### src/rtl/pmem_arbiter_if.sv
// Cache-side and memory-side signals of the physical-memory arbiter.
// The arbiter takes the slave view; the surrounding caches and memory drive the master view.
interface pmem_arbiter_if #(
  parameter int ADDR_W = 32,
  parameter int LINE_W = 256,
  parameter int CNT_W  = 16
);
  logic              i_read;
  logic [ADDR_W-1:0] i_addr;
  logic [LINE_W-1:0] i_rdata;
  logic              i_resp;
  logic              d_read;
  logic              d_write;
  logic [ADDR_W-1:0] d_addr;
  logic [LINE_W-1:0] d_wdata;
  logic [LINE_W-1:0] d_rdata;
  logic              d_resp;
  logic              pmem_read;
  logic              pmem_write;
  logic [ADDR_W-1:0] pmem_addr;
  logic [LINE_W-1:0] pmem_wdata;
  logic [LINE_W-1:0] pmem_rdata;
  logic              pmem_resp;
  logic              busy;
  logic [CNT_W-1:0]  conflict_cnt;

  modport slave (
    input  i_read, i_addr, d_read, d_write, d_addr, d_wdata, pmem_rdata, pmem_resp,
    output i_rdata, i_resp, d_rdata, d_resp, pmem_read, pmem_write, pmem_addr,
           pmem_wdata, busy, conflict_cnt
  );

  modport master (
    output i_read, i_addr, d_read, d_write, d_addr, d_wdata, pmem_rdata, pmem_resp,
    input  i_rdata, i_resp, d_rdata, d_resp, pmem_read, pmem_write, pmem_addr,
           pmem_wdata, busy, conflict_cnt
  );
endinterface

### src/rtl/pmem_arbiter.sv
// Round-robin arbiter sharing one cacheline memory port between the I-cache and D-cache,
// with a saturating counter of cycles where both caches contend in IDLE.
module pmem_arbiter #(
  parameter int ADDR_W = 32,
  parameter int LINE_W = 256,
  parameter int CNT_W  = 16
) (
  input logic           clk,
  input logic           rst,
  pmem_arbiter_if.slave bus
);

  localparam logic [1:0] IDLE    = 2'd0;
  localparam logic [1:0] GRANT_I = 2'd1;
  localparam logic [1:0] GRANT_D = 2'd2;

  logic [1:0]        state;
  logic              last_d;
  logic              pmem_read;
  logic              pmem_write;
  logic [ADDR_W-1:0] pmem_addr;
  logic [LINE_W-1:0] pmem_wdata;
  logic [CNT_W-1:0]  conflict_cnt;
  logic              i_req;
  logic              d_req;
  logic              pick_d;

  assign i_req = bus.i_read;
  assign d_req = bus.d_read | bus.d_write;

  // On contention the side that did not win last time goes next.
  always_comb begin
    pick_d = d_req & (~i_req | ~last_d);
  end

  always_ff @(posedge clk or negedge rst) begin
    if (!rst) begin
      state        <= IDLE;
      last_d       <= 1'b0;
      pmem_read    <= 1'b0;
      pmem_write   <= 1'b0;
      pmem_addr    <= '0;
      pmem_wdata   <= '0;
      conflict_cnt <= '0;
    end else begin
      case (state)
        IDLE: begin
          if (i_req && d_req && (conflict_cnt != {CNT_W{1'b1}})) begin
            conflict_cnt <= conflict_cnt + {{(CNT_W-1){1'b0}}, 1'b1};
          end
          if (pick_d) begin
            state     <= GRANT_D;
            last_d    <= 1'b1;
            pmem_addr <= bus.d_addr;
            // A simultaneous read and write request is served as a write.
            if (bus.d_write) begin
              pmem_write <= 1'b1;
              pmem_wdata <= bus.d_wdata;
            end else begin
              pmem_read  <= 1'b1;
            end
          end else if (i_req) begin
            state     <= GRANT_I;
            last_d    <= 1'b0;
            pmem_addr <= bus.i_addr;
            pmem_read <= 1'b1;
          end
        end
        GRANT_I, GRANT_D: begin
          if (bus.pmem_resp) begin
            state      <= IDLE;
            pmem_read  <= 1'b0;
            pmem_write <= 1'b0;
          end
        end
        default: begin
          state      <= IDLE;
          pmem_read  <= 1'b0;
          pmem_write <= 1'b0;
        end
      endcase
    end
  end

  assign bus.pmem_read    = pmem_read;
  assign bus.pmem_write   = pmem_write;
  assign bus.pmem_addr    = pmem_addr;
  assign bus.pmem_wdata   = pmem_wdata;
  assign bus.conflict_cnt = conflict_cnt;
  assign bus.busy         = (state != IDLE);
  assign bus.i_resp       = bus.pmem_resp & (state == GRANT_I);
  assign bus.d_resp       = bus.pmem_resp & (state == GRANT_D);
  assign bus.i_rdata      = bus.pmem_rdata;
  assign bus.d_rdata      = bus.pmem_rdata;

endmodule

### src/flat_wrapper.sv
// flat-port wrapper written by rule: the top's interface ports become plain ports
module pmem_arbiter_flat 
#(
  parameter int ADDR_W = 32,
  parameter int LINE_W = 256,
  parameter int CNT_W  = 16
)
  (clk, rst, bus_i_read, bus_i_addr, bus_d_read, bus_d_write, bus_d_addr, bus_d_wdata, bus_pmem_rdata, bus_pmem_resp, bus_i_rdata, bus_i_resp, bus_d_rdata, bus_d_resp, bus_pmem_read, bus_pmem_write, bus_pmem_addr, bus_pmem_wdata, bus_busy, bus_conflict_cnt);
  pmem_arbiter_if #(.ADDR_W(ADDR_W), .LINE_W(LINE_W), .CNT_W(CNT_W)) bus_i ();
  input logic clk;
  input logic rst;
  input wire logic [$bits(bus_i.i_read)-1:0] bus_i_read;
  input wire logic [$bits(bus_i.i_addr)-1:0] bus_i_addr;
  input wire logic [$bits(bus_i.d_read)-1:0] bus_d_read;
  input wire logic [$bits(bus_i.d_write)-1:0] bus_d_write;
  input wire logic [$bits(bus_i.d_addr)-1:0] bus_d_addr;
  input wire logic [$bits(bus_i.d_wdata)-1:0] bus_d_wdata;
  input wire logic [$bits(bus_i.pmem_rdata)-1:0] bus_pmem_rdata;
  input wire logic [$bits(bus_i.pmem_resp)-1:0] bus_pmem_resp;
  output wire logic [$bits(bus_i.i_rdata)-1:0] bus_i_rdata;
  output wire logic [$bits(bus_i.i_resp)-1:0] bus_i_resp;
  output wire logic [$bits(bus_i.d_rdata)-1:0] bus_d_rdata;
  output wire logic [$bits(bus_i.d_resp)-1:0] bus_d_resp;
  output wire logic [$bits(bus_i.pmem_read)-1:0] bus_pmem_read;
  output wire logic [$bits(bus_i.pmem_write)-1:0] bus_pmem_write;
  output wire logic [$bits(bus_i.pmem_addr)-1:0] bus_pmem_addr;
  output wire logic [$bits(bus_i.pmem_wdata)-1:0] bus_pmem_wdata;
  output wire logic [$bits(bus_i.busy)-1:0] bus_busy;
  output wire logic [$bits(bus_i.conflict_cnt)-1:0] bus_conflict_cnt;
  assign bus_i.i_read = bus_i_read;
  assign bus_i.i_addr = bus_i_addr;
  assign bus_i.d_read = bus_d_read;
  assign bus_i.d_write = bus_d_write;
  assign bus_i.d_addr = bus_d_addr;
  assign bus_i.d_wdata = bus_d_wdata;
  assign bus_i.pmem_rdata = bus_pmem_rdata;
  assign bus_i.pmem_resp = bus_pmem_resp;
  assign bus_i_rdata = bus_i.i_rdata;
  assign bus_i_resp = bus_i.i_resp;
  assign bus_d_rdata = bus_i.d_rdata;
  assign bus_d_resp = bus_i.d_resp;
  assign bus_pmem_read = bus_i.pmem_read;
  assign bus_pmem_write = bus_i.pmem_write;
  assign bus_pmem_addr = bus_i.pmem_addr;
  assign bus_pmem_wdata = bus_i.pmem_wdata;
  assign bus_busy = bus_i.busy;
  assign bus_conflict_cnt = bus_i.conflict_cnt;
  pmem_arbiter #(.ADDR_W(ADDR_W), .LINE_W(LINE_W), .CNT_W(CNT_W)) u_core (.clk(clk), .rst(rst), .bus(bus_i));
endmodule
### config.mk
export PLATFORM = ihp-sg13g2
export DESIGN_NAME = pmem_arbiter_flat
export DESIGN_NICKNAME = d
export VERILOG_FILES = /design/src/rtl/pmem_arbiter_if.sv /design/src/rtl/pmem_arbiter.sv /design/src/flat_wrapper.sv
export SDC_FILE = /design/constraint.sdc
export NUM_CORES = 1
export LEC_CHECK = 0
export BUFFER_PORTS_ARGS = -buffer_cell sg13g2_buf_2
export CORE_AREA = 24 24 456 459
export DETAILED_ROUTE_END_ITERATION = 6
export DIE_AREA = 0 0 480 483
export GPL_TIMING_DRIVEN = 1
export MAX_ROUTING_LAYER = Metal4
export PLACE_DENSITY = 0.37
export SETUP_SLACK_MARGIN = 0.1
export SYNTH_ARGS = -nofsm -noshare
export SYNTH_HDL_FRONTEND = slang
export SYNTH_SLANG_ARGS = --single-unit
### constraint.sdc
create_clock -name clk -period 1.4 [get_ports clk]
set_input_delay 0.28 -clock clk [delete_from_list [all_inputs] [get_ports clk]]
set_output_delay 0.28 -clock clk [all_outputs]
set_load 0.1 [all_outputs]
==> results of run 1 <==
[area by class of cell]
class,instances,area [um^2],area share (%)
Timing Repair Buffer,767,7450,23.6
Clock buffer,50,2250,7.12
Sequential cell,309,15200,48.0
Multi-Input combinational cell,396,6650,21.1
Antenna cell,2,10.9,0.0345
Inverter,8,49.0,0.155
[registers in the layout (all words and copies together) (netlist names)]
name and cells:
u_core.bus.pmem_write 1, u_core.bus.conflict_cnt 16, u_core.bus.pmem_wdata 256, u_core.bus.pmem_addr 32
u_core.last_d 1, u_core.bus.pmem_read 1, u_core.state 2
[metrics by stage]
stage	TNS (ns)	hold slack (ns)	power [W]	std cells
finish	0	0.187	0.0526	1532
global route	0	0.0782	0.0543	1532
floorplan	0	0.270	0.0410	1268
detailed placement	-46.42	0.280	0.0448	1476
global placement	-38.71	0.281	0.0448	1474
CTS	0	0.0915	0.0530	1530
[metal layers]
metal   wire (um)  share of wire (%)
Metal2      59300                 40
Metal3      64300                 44
Metal4      24100                 16
Metal5          0                  0
[worst paths after layout]
path                                          endpoint  cells after the start                  startpoint
min reg2reg                            u_core.state[0]                      1             u_core.state[1]
max reg2reg                u_core.bus.conflict_cnt[14]                      4  u_core.bus.conflict_cnt[8]
max                        u_core.bus.conflict_cnt[14]                      4  u_core.bus.conflict_cnt[8]
min                         u_core.bus.pmem_wdata[100]                      2            bus_d_wdata[100]
max in group asynchronous   u_core.bus.pmem_wdata[139]                      3                         rst
min in group asynchronous    u_core.bus.pmem_wdata[85]                      1                         rst
[synth_stat cells (2+ instances only)]
master | number | area, um^2
sg13g2_nand4_1 | 4 | 43.5
sg13g2_a21o_1 | 2 | 25.4
sg13g2_buf_2 | 7 | 63.5
sg13g2_buf_4 | 28 | 406
sg13g2_o21ai_1 | 5 | 45.4
sg13g2_nand2b_1 | 2 | 18.1
sg13g2_inv_1 | 7 | 38.1
sg13g2_nor4_2 | 2 | 43.5
sg13g2_a21oi_1 | 6 | 54.4
sg13g2_mux2_1 | 322 | 5840
sg13g2_nand3_1 | 7 | 63.5
sg13g2_and2_1 | 3 | 27.2
sg13g2_dfrbpq_1 | 309 | 15100
sg13g2_nand2_1 | 11 | 79.8
sg13g2_nor2_1 | 5 | 36.3
sg13g2_xnor2_1 | 4 | 58.1
sg13g2_xor2_1 | 6 | 87.1
sg13g2_nor4_1 | 4 | 43.5
sg13g2_or4_1 | 2 | 29.0
sg13g2_buf_8 | 7 | 165
sg13g2_buf_1 | 512 | 3720
sg13g2_nor3_2 | 3 | 49.0
[where the power goes]
| part | switching, W | internal, W | total (W) |
|---|---|---|---|
| clock | 0.00283 | 0.00514 | 0.00799 |
| sequential | 0.00160 | 0.0179 | 0.0195 |
| combinational | 0.0190 | 0.00608 | 0.0251 |
[cell families (layout without fill, tap and decap cells)]
family	count (synthesis)	in the layout	share of synthesized area, %
buffers and inverters	563	825	17.0
flip-flops	309	309	57.7
AO/OA/AOI/OAI	13	13	0.477
other	0	2	0
XOR/XNOR	10	10	0.554
AND/OR/NAND/NOR	51	51	2.00
multiplexers	322	322	22.3
[repair_timing]
item / 4_1_cts / 5_1_grt
pin swaps: 2 / 0
endpoints found under the setup margin: 257 / 103
gates resized for setup: 20 / 22
setup buffers: 4 / 0
[critical path, delay by kind of cell, from the launching register on]
kind,cells,cell delay (ns)
flip-flops,1,0.20
AND/OR/NAND/NOR,3,0.66
multiplexers,1,0.18
==> results.yml, run 1 <==
yosys:
  synthesis.area_um2: 26200
  postSynthRegisterBits: 309
  synth_cell_types: 32
  synth_sequential_area_ratio_pct: 57.7
  post_synthesis_cells: 1268
  syn_nets: 1850
  ys.flop_type: "sg13g2_dfrbpq_1"
  synth.avg_cell_area_um2: 20.7
  ys_warn_count: 1
clock_tree:
  source_to_sink_clock_delay_at_the_later_pin_of_the_worst_skew_pair_ns: 0.29
  clock_pin_transition_on_the_worst_setup_and_hold_timing_paths_ns: 0.03
  holdBufCountCts: 0
  cts_h_tree_lvls: 3
  cts-buffers-inserted: 48
  ctsLongestPathBuffers: 3
  clock_root_buffer: "sg13g2_buf_16"
  tritoncts: "done"
  total_clock_sinks: 309
final_layout:
  design_area_um2: 31600
  final_common_cell: "sg13g2_buf_2"
  layout-drive-gt1-share_pct: 52.1
  final_cell_mix: "sg13g2_buf_2 (671), sg13g2_mux2_1 (322), sg13g2_dfrbpq_1 (300)"
  finish.utilization_pct: 16.9
  fill_cell_instance_count_of_the_final_layout: 13300
  area_added_between_synthesis_and_finish_pct: 20.3
  final_net_count: 2112
power:
  power_density_nw_per_um2: 1670
  vdd_ir_drop_max_mv: 20.3
  static_leak_nw: 9880
critical_path:
  critical-path-slowest-cell: "sg13g2_or4_1"
  critPathArrivalTime_ns: 1.34
  worst-r2r-setup-slack_ns: 0.23
  worstPathMaxFanout: 5
  timing.critical_path.cells: "nand4_1 -> or4_1 -> nor3_2 -> mux2_1"
  end_kind: "register"
  cp-start-kind: "register"
  critical_path.max_stage_delay_ns: 0.32
  required_ns: 1.56
  crit_type: "register to register"
sta:
  fanout_violations: 0
  timing.final.ws_setup_ns: 0.227
  final-max-slew-violation-count: 0
  final-hold-violation-count: 0
  layout_min_cycle_time_ns: 1.17
  grt_setup_unrepaired: "false"
  tightestPinTransition_ns: 0.319
  upper_clock_frequency_limit_mhz: 853
  slew_limit_headroom_pct: 87.3
  setup_viol: 0
  post-route-period-util_pct: 83.8
  finClkSkew_ns: 0.0109
global_route:
  grt_use_metal3_pct: 12.6
  metal4_usage_pct: 5.84
  gr-max-usage-layer: "Metal2"
  grt_start_max_net_pins: 9
  grt-ovfl-total: 0
  gr-usage-all-layers_pct: 11.0
  grt_antenna_before_repair: 2
  number_of_global_route_vias_before_repair: 11200
  grt_pass1_wl_um: 178000
  groute.layer.metal2.usage_pct: 14.3
placed_design:
  weighted_congestion_reported_at_the_end_of_routability_driven_placement: 0.758
  placement.io_buffers: 634
  detailedPlace.worstSlack_ns: -0.462
  total_half_perimeter_wirelength_after_legalization_and_detailed_placement_um: 124000
  place_area_um2: 29100
floorplan:
  placement_rows: 114
  die_width_um: 480
  tap-cell-count: 0
  initial_core_utilization_pct: 14.1
  die-area_um2: 232000
  floorplan.io_pins: 1403
  dieHeight_um: 483
  coreArea_um2: 186000
routing:
  drt-wirelength-per-cell_um: 96.4
  postRouteWirelength_um: 148000
  dr_total_vias: 10100
  drc_errors: 0
  dr.pass1.iters: 4
  antenna_left: 0
  route.detailed.vias_per_inst: 6.62
  drt_iter0_markers: 415
hold_path:
  min_path_type: "primary input to register"
job:
  max_cap_violations: 0
outcome:
  status: "finished, final reports clean"
Note: power is estimated with default switching activity, not from simulation.
==> inputs of run 2 (changes only) <==
- ABC_AREA: not set -> 1
- CORE_AREA: 24 24 456 459 -> 24 24 460 463
- DIE_AREA: 0 0 480 483 -> 0 0 484 487
- clock period: 1.4 -> 1.22 ns (I/O delays scaled with it)
==> results.yml, run 2 <==
final_layout:
  layout-drive-gt1-share_pct: 54.1
  final_common_cell: "sg13g2_buf_2"
  multi_input_comb_area_um2: 7040
  fill_cell_instance_count_of_the_final_layout: 13300
  largest_register_ff_count: 256
  largest_register: "u_core.bus.pmem_wdata"
  seqCellArea_um2: 15200
  area_added_between_synthesis_and_finish_pct: 38.3
  final_net_count: 2335
  final_cell_mix: "sg13g2_buf_2 (647), sg13g2_dfrbpq_1 (299), sg13g2_mux2_1 (256)"
  finish.utilization_pct: 19.0
  largestRegisters: "u_core.bus.pmem_wdata: 256 flops, u_core.bus.pmem_addr: 32 flops, u_core.bus.conflict_cnt: 16 flops"
power:
  static_leak_nw: 9900
  switchingPower_w: 0.0277
  power.sequential.fraction_pct: 34.0
  internal_power_w: 0.0375
  clock_power_share_pct: 14.0
  finalPower_w: 0.0653
  vdd_ir_drop_max_mv: 16.9
  relative_contribution_of_combinational_cells_to_total_power_pct: 52.0
  power.switching_fraction_pct: 42.5
  power_density_nw_per_um2: 1810
critical_path:
  critical-path-slowest-cell: "sg13g2_dfrbpq_2"
  reg2reg_end: "u_core.bus.conflict_cnt[10]"
  worst-r2r-setup-slack_ns: -0.21
  cp-start-kind: "register"
  start_of_the_worst_register_to_register_path: "u_core.bus.conflict_cnt[3]"
  timing.critical_path.cells: "nand2_2 -> inv_2 -> nand4_1 -> buf_2 -> nor3_2 -> nand4_1 -> nor3_2 -> nand3_1 -> buf_2 -> buf_8 -> nand2_2 -> nand2_2 -> nand2_2"
  timing.critical_path.from: "u_core.bus.conflict_cnt[3]"
  critPathArrivalTime_ns: 1.60
  critPathCapture: "u_core.bus.conflict_cnt[10]"
  timing.critical_path.depth: 13
  worstPathMaxFanout: 8
  critical_path.max_stage_delay_ns: 0.18
  crit_type: "register to register"
  timing.critical_path.buf_inv: 4
  depth_of_the_worst_register_to_register_path: 13
  end_kind: "register"
  cp_common_cell: "sg13g2_nand2_2"
  required_ns: 1.40
  top_delay_family_on_crit_path: "simple AND/OR/NAND/NOR gates"
yosys:
  synth_largest_area_cell: "sg13g2_dfrbpq_1"
  synthesis.area_um2: 26100
  synth_cell_types: 24
  synth_sequential_area_ratio_pct: 58.1
  ys.flop_type: "sg13g2_dfrbpq_1"
  ys_warn_count: 1
  synth.avg_cell_area_um2: 18.9
  yosysTopAreaCellShare_pct: 58.1
  yosys.cell_count.top_type: "sg13g2_buf_1"
  postSynthRegisterBits: 309
  ys_top_cells_by_count: "sg13g2_buf_1 (555), sg13g2_dfrbpq_1 (309), sg13g2_mux2_1 (256)"
  post_synthesis_cells: 1379
  syn_nets: 1961
  synth_top_cells_by_area: "sg13g2_dfrbpq_1 (58%), sg13g2_mux2_1 (18%), sg13g2_buf_1 (15%), sg13g2_o21ai_1 (1.3%), sg13g2_a21oi_1 (1.2%)"
floorplan:
  dieHeight_um: 487
  tap-cell-count: 0
  die-area_um2: 236000
  die_width_um: 484
  floorplan.io_pins: 1403
  initial_core_utilization_pct: 13.8
  placement_rows: 115
  coreArea_um2: 189000
sta:
  setup_viol: 104
  layout_min_cycle_time_ns: 1.43
  worst_hold_slack_ns: 0.142
  tightestPinTransition_ns: 0.272
  slew_limit_headroom_pct: 89.1
  final-max-slew-violation-count: 0
  post-route-period-util_pct: 117
  timing.final.ws_setup_ns: -0.208
  grt_setup_unrepaired: "true"
  final-hold-violation-count: 0
  upper_clock_frequency_limit_mhz: 700
  fanout_violations: 0
  finClkSkew_ns: 0.0104
global_route:
  number_of_global_route_vias_before_repair: 11700
  grt_antenna_before_repair: 2
  grt-ovfl-total: 0
  grt_start_max_net_pins: 9
  gr-usage-all-layers_pct: 7.36
  grt_pass1_wl_um: 129000
routing:
  antenna_left: 0
  postRouteWirelength_um: 101000
  drt_iter0_markers: 470
  dr.pass1.iters: 4
  route.detailed.vias_per_inst: 5.91
  dr_total_vias: 10400
  drc_errors: 0
  drt-wirelength-per-cell_um: 57.8
clock_tree:
  tritoncts: "done"
  total_clock_sinks: 309
  clock_root_buffer: "sg13g2_buf_16"
  clock_pin_transition_on_the_worst_setup_and_hold_timing_paths_ns: 0.03
  holdBufCountCts: 0
  cts-buffers-inserted: 48
  ctsLongestPathBuffers: 3
  cts_h_tree_lvls: 3
  source_to_sink_clock_delay_at_the_later_pin_of_the_worst_skew_pair_ns: 0.29
job:
  max_cap_violations: 0
hold_path:
  min_path_type: "primary input to register"
placed_design:
  total_half_perimeter_wirelength_after_legalization_and_detailed_placement_um: 85400
  detailedPlace.worstSlack_ns: -0.253
  placement.io_buffers: 634
  weighted_congestion_reported_at_the_end_of_routability_driven_placement: 0.788
outcome:
  status: "finished, violations left"
  failed_checks: "negative setup slack"
[run 2: final cells by class]
| type | instances | area share [%] |
|---|---|---|
| diodes | 2 | 0.0302 |
| clock buffers | 49 | 6.16 |
| multi-input cells | 489 | 19.5 |
| flip-flops and latches | 309 | 42.0 |
| repair buffers | 883 | 31.8 |
| inverters | 22 | 0.423 |
| clock inverters | 2 | 0.0352 |
[run 2: cells by family after synthesis]
family,Yosys count,synth area share [%]
buffers and inverters,581,16.3
DFF,309,58.1
muxes,256,17.8
and+or+nand+nor,155,4.99
AOI/OAI and AO/OA,72,2.51
xor gates and xnor gates,6,0.334
[run 2: power by group through the flow]
stage               Clock (W)  Combinational (W)  Sequential [W]
floorplan                   0            0.00833          0.0383
global placement            0             0.0299          0.0222
detailed placement          0             0.0298          0.0223
CTS                   0.00932             0.0312          0.0222
global route          0.00976             0.0352          0.0226
finish                0.00912             0.0339          0.0222
[run 2: what timing repair did]
| item | 4_1_cts | 5_1_grt |
|---|---|---|
| pin swaps | 5 | 13 |
| resized for setup | 119 | 209 |
| endpoints found under the setup margin | 299 | 334 |
| setup buffers | 17 | 32 |
[run 2: worst min path at each step]
stage / from / to / cells past startpoint
3_5_place_dp: u_core.bus.pmem_read / u_core.bus.pmem_read / 2
2_1_floorplan: u_core.last_d / u_core.last_d / 2
6_report: bus_d_wdata[27] / u_core.bus.pmem_wdata[27] / 2
3_3_place_gp: u_core.bus.pmem_read / u_core.bus.pmem_read / 2
5_1_grt: bus_d_wdata[27] / u_core.bus.pmem_wdata[27] / 2
4_1_cts: bus_d_wdata[27] / u_core.bus.pmem_wdata[27] / 2
[run 2: metrics by stage]
stage	instance area, um^2	setup TNS (ns)	cells
2_1_floorplan	26100	-6.07	1379
3_3_place_gp	30200	-5.13	1649
3_5_place_dp	30200	-15.80	1654
4_1_cts	33600	-4.85	1722
5_1_grt	36100	-36.96	1756
6_report	36100	-4.08	1756
[run 2: metal layers]
metal | vias up | share of wire [%] | global-route usage [%] | wire (um)
Metal1 | 5029 | - | - | -
Metal2 | 4991 | 49 | 11.6 | 50100
Metal3 | 357 | 43 | 8.42 | 44000
Metal4 | 0 | 7.3 | 1.81 | 7360
Metal5 | - | 0 | - | 0
==> inputs of run 3 (changes only) <==
- CORE_AREA: 24 24 460 463 -> 18 18 467 470
- DIE_AREA: 0 0 484 487 -> 0 0 485 488
- PLACE_DENSITY: 0.37 -> 0.35
- clock period: 1.22 -> 1.5 ns (I/O delays scaled with it)
==> results.yml, run 3 (same netlist as run 2, synthesis figures left out) <==
critical_path:
  end_kind: "register"
  timing.critical_path.cells: "nand2_2 -> nor2b_2 -> nand4_1 -> nor3_2 -> nand4_1 -> buf_2 -> nor3_2 -> nand3_1 -> buf_4 -> buf_4 -> nand2_2 -> nand2_2 -> nand2_1"
  crit_type: "register to register"
  critical-path-slowest-cell: "sg13g2_dfrbpq_2"
  timing.critical_path.buf_inv: 3
  reg2reg_end: "u_core.bus.conflict_cnt[12]"
  start_of_the_worst_register_to_register_path: "u_core.bus.conflict_cnt[0]"
  depth_of_the_worst_register_to_register_path: 13
  worstPathMaxFanout: 6
  worst-r2r-setup-slack_ns: 0.11
  top_delay_family_on_crit_path: "simple AND/OR/NAND/NOR gates"
  cp_common_cell: "sg13g2_nand2_2"
  cp-start-kind: "register"
  critical_path.max_stage_delay_ns: 0.19
  critPathArrivalTime_ns: 1.56
  required_ns: 1.67
hold_path:
  min_path_type: "primary input to register"
  hold_depth: 2
  worst_min_path_start: "bus_d_wdata[205]"
  whs_endpoint: "u_core.bus.pmem_wdata[205]"
clock_tree:
  tritoncts: "done"
  total_clock_sinks: 309
  cts-buffers-inserted: 48
  source_to_sink_clock_delay_at_the_later_pin_of_the_worst_skew_pair_ns: 0.29
  clock_pin_transition_on_the_worst_setup_and_hold_timing_paths_ns: 0.03
  ctsLongestPathBuffers: 3
  holdBufCountCts: 0
  clock_root_buffer: "sg13g2_buf_16"
  cts_h_tree_lvls: 3
routing:
  metal3_wirelength_um: 48500
  postRouteWirelength_um: 104000
  drt_iter0_markers: 309
  drt-wirelength-per-cell_um: 62.0
  top_layer: "Metal4"
  dr_total_vias: 10100
  wirelength_metal2_um: 47300
  antenna_left: 0
  route.detailed.vias_per_inst: 6.06
  metal4RoutedLength_um: 7850
  drc_errors: 0
  dr.pass1.iters: 6
job:
  max_cap_violations: 0
sta:
  worst_hold_slack_ns: 0.203
  layout_min_cycle_time_ns: 1.39
  final-max-slew-violation-count: 0
  post-route-period-util_pct: 92.6
  final-hold-violation-count: 0
  finClkSkew_ns: 0.0131
  setup_viol: 0
  slew_limit_headroom_pct: 87.1
  upper_clock_frequency_limit_mhz: 720
  fanout_violations: 0
  tightestPinTransition_ns: 0.324
  grt_setup_unrepaired: "true"
floorplan:
  dieHeight_um: 488
  initial_core_utilization_pct: 12.9
  die-area_um2: 237000
  floorplan.io_pins: 1403
  die_width_um: 485
  tap-cell-count: 0
  coreArea_um2: 202000
  placement_rows: 119
final_layout:
  largestRegisters: "u_core.bus.pmem_wdata: 256 flops, u_core.bus.pmem_addr: 32 flops, u_core.bus.conflict_cnt: 16 flops"
  final_cell_mix: "sg13g2_buf_2 (660), sg13g2_dfrbpq_1 (302), sg13g2_mux2_1 (256)"
  final_net_count: 2245
  largest_register_ff_count: 256
  finish.utilization_pct: 15.8
  final_common_cell: "sg13g2_buf_2"
  fill_cell_instance_count_of_the_final_layout: 14600
  area_added_between_synthesis_and_finish_pct: 22.4
  largest_register: "u_core.bus.pmem_wdata"
  layout-drive-gt1-share_pct: 47.6
global_route:
  grt_start_max_net_pins: 9
  grt_pass1_wl_um: 134000
  grt-ovfl-total: 0
  grt_antenna_before_repair: 8
  number_of_global_route_vias_before_repair: 11600
  gr-usage-all-layers_pct: 7.53
placed_design:
  placement.io_buffers: 634
  total_half_perimeter_wirelength_after_legalization_and_detailed_placement_um: 87700
  weighted_congestion_reported_at_the_end_of_routability_driven_placement: 0.755
power:
  power_density_nw_per_um2: 1530
  vdd_ir_drop_max_mv: 19.8
  static_leak_nw: 10800
outcome:
  status: "finished, final reports clean"
-- run 3: cell count changes in the layout (fill, tap and decap cells not counted), sizes merged --
cell | previous run | this run
antennanp | 2 | 8
buf | 932 | 842
inv | 24 | 25
-- run 3: metrics by stage --
stage	setup TNS (ns)	power (W)	setup WS, ns	area (um^2)	std cells
floorplan	-1.63	0.0379	-0.134	26100	1379
global placement	0	0.0418	0.0233	29400	1605
detailed placement	-0.154	0.0418	-0.0204	29500	1607
CTS	0	0.0494	0.0793	31700	1661
global route	-0.439	0.0507	-0.0448	31900	1673
finish	0	0.0489	0.111	31900	1673
-- run 3: cell type report --
cell class / instances / area, um^2 / area share (%)
inverter: 22 / 122 / 0.381
multi-input combinational: 489 / 6750 / 21.2
timing repair buffer: 793 / 7580 / 23.8
antenna: 8 / 43.5 / 0.137
sequential: 309 / 15200 / 47.5
clock buffer: 49 / 2220 / 6.97
clock inverter: 3 / 16.3 / 0.0512
-- run 3: timing repair --
item                       CTS  global route
setup buffers                2             4
setup endpoints to repair   15            53
pin swaps                    2             6
gates resized for setup      3            20
-- run 3: worst max-delay path by stage --
stage | cells past startpoint | to | from
final | 13 | u_core.bus.conflict_cnt[12] | u_core.bus.conflict_cnt[0]
after global routing | 12 | u_core.bus.conflict_cnt[4] | u_core.bus.conflict_cnt[0]
after CTS | 13 | u_core.bus.conflict_cnt[2] | u_core.bus.conflict_cnt[0]
after detailed placement | 4 | u_core.bus.pmem_wdata[162] | rst
after global placement | 9 | u_core.bus.conflict_cnt[11] | bus_i_read
after floorplan | 11 | u_core.bus.conflict_cnt[10] | u_core.bus.conflict_cnt[1]
-- run 3: power breakdown --
group	switching, W	internal [W]
combinational	0.0176	0.00562
clock	0.00267	0.00476
sequential	0.00151	0.0167
-- run 3: routing by layer --
metal   global-route usage [%]  vias up
Metal1                       -     4859
Metal2                    11.0     4938
Metal3                    9.20      349
Metal4                    2.00        0
Metal5                       -        -
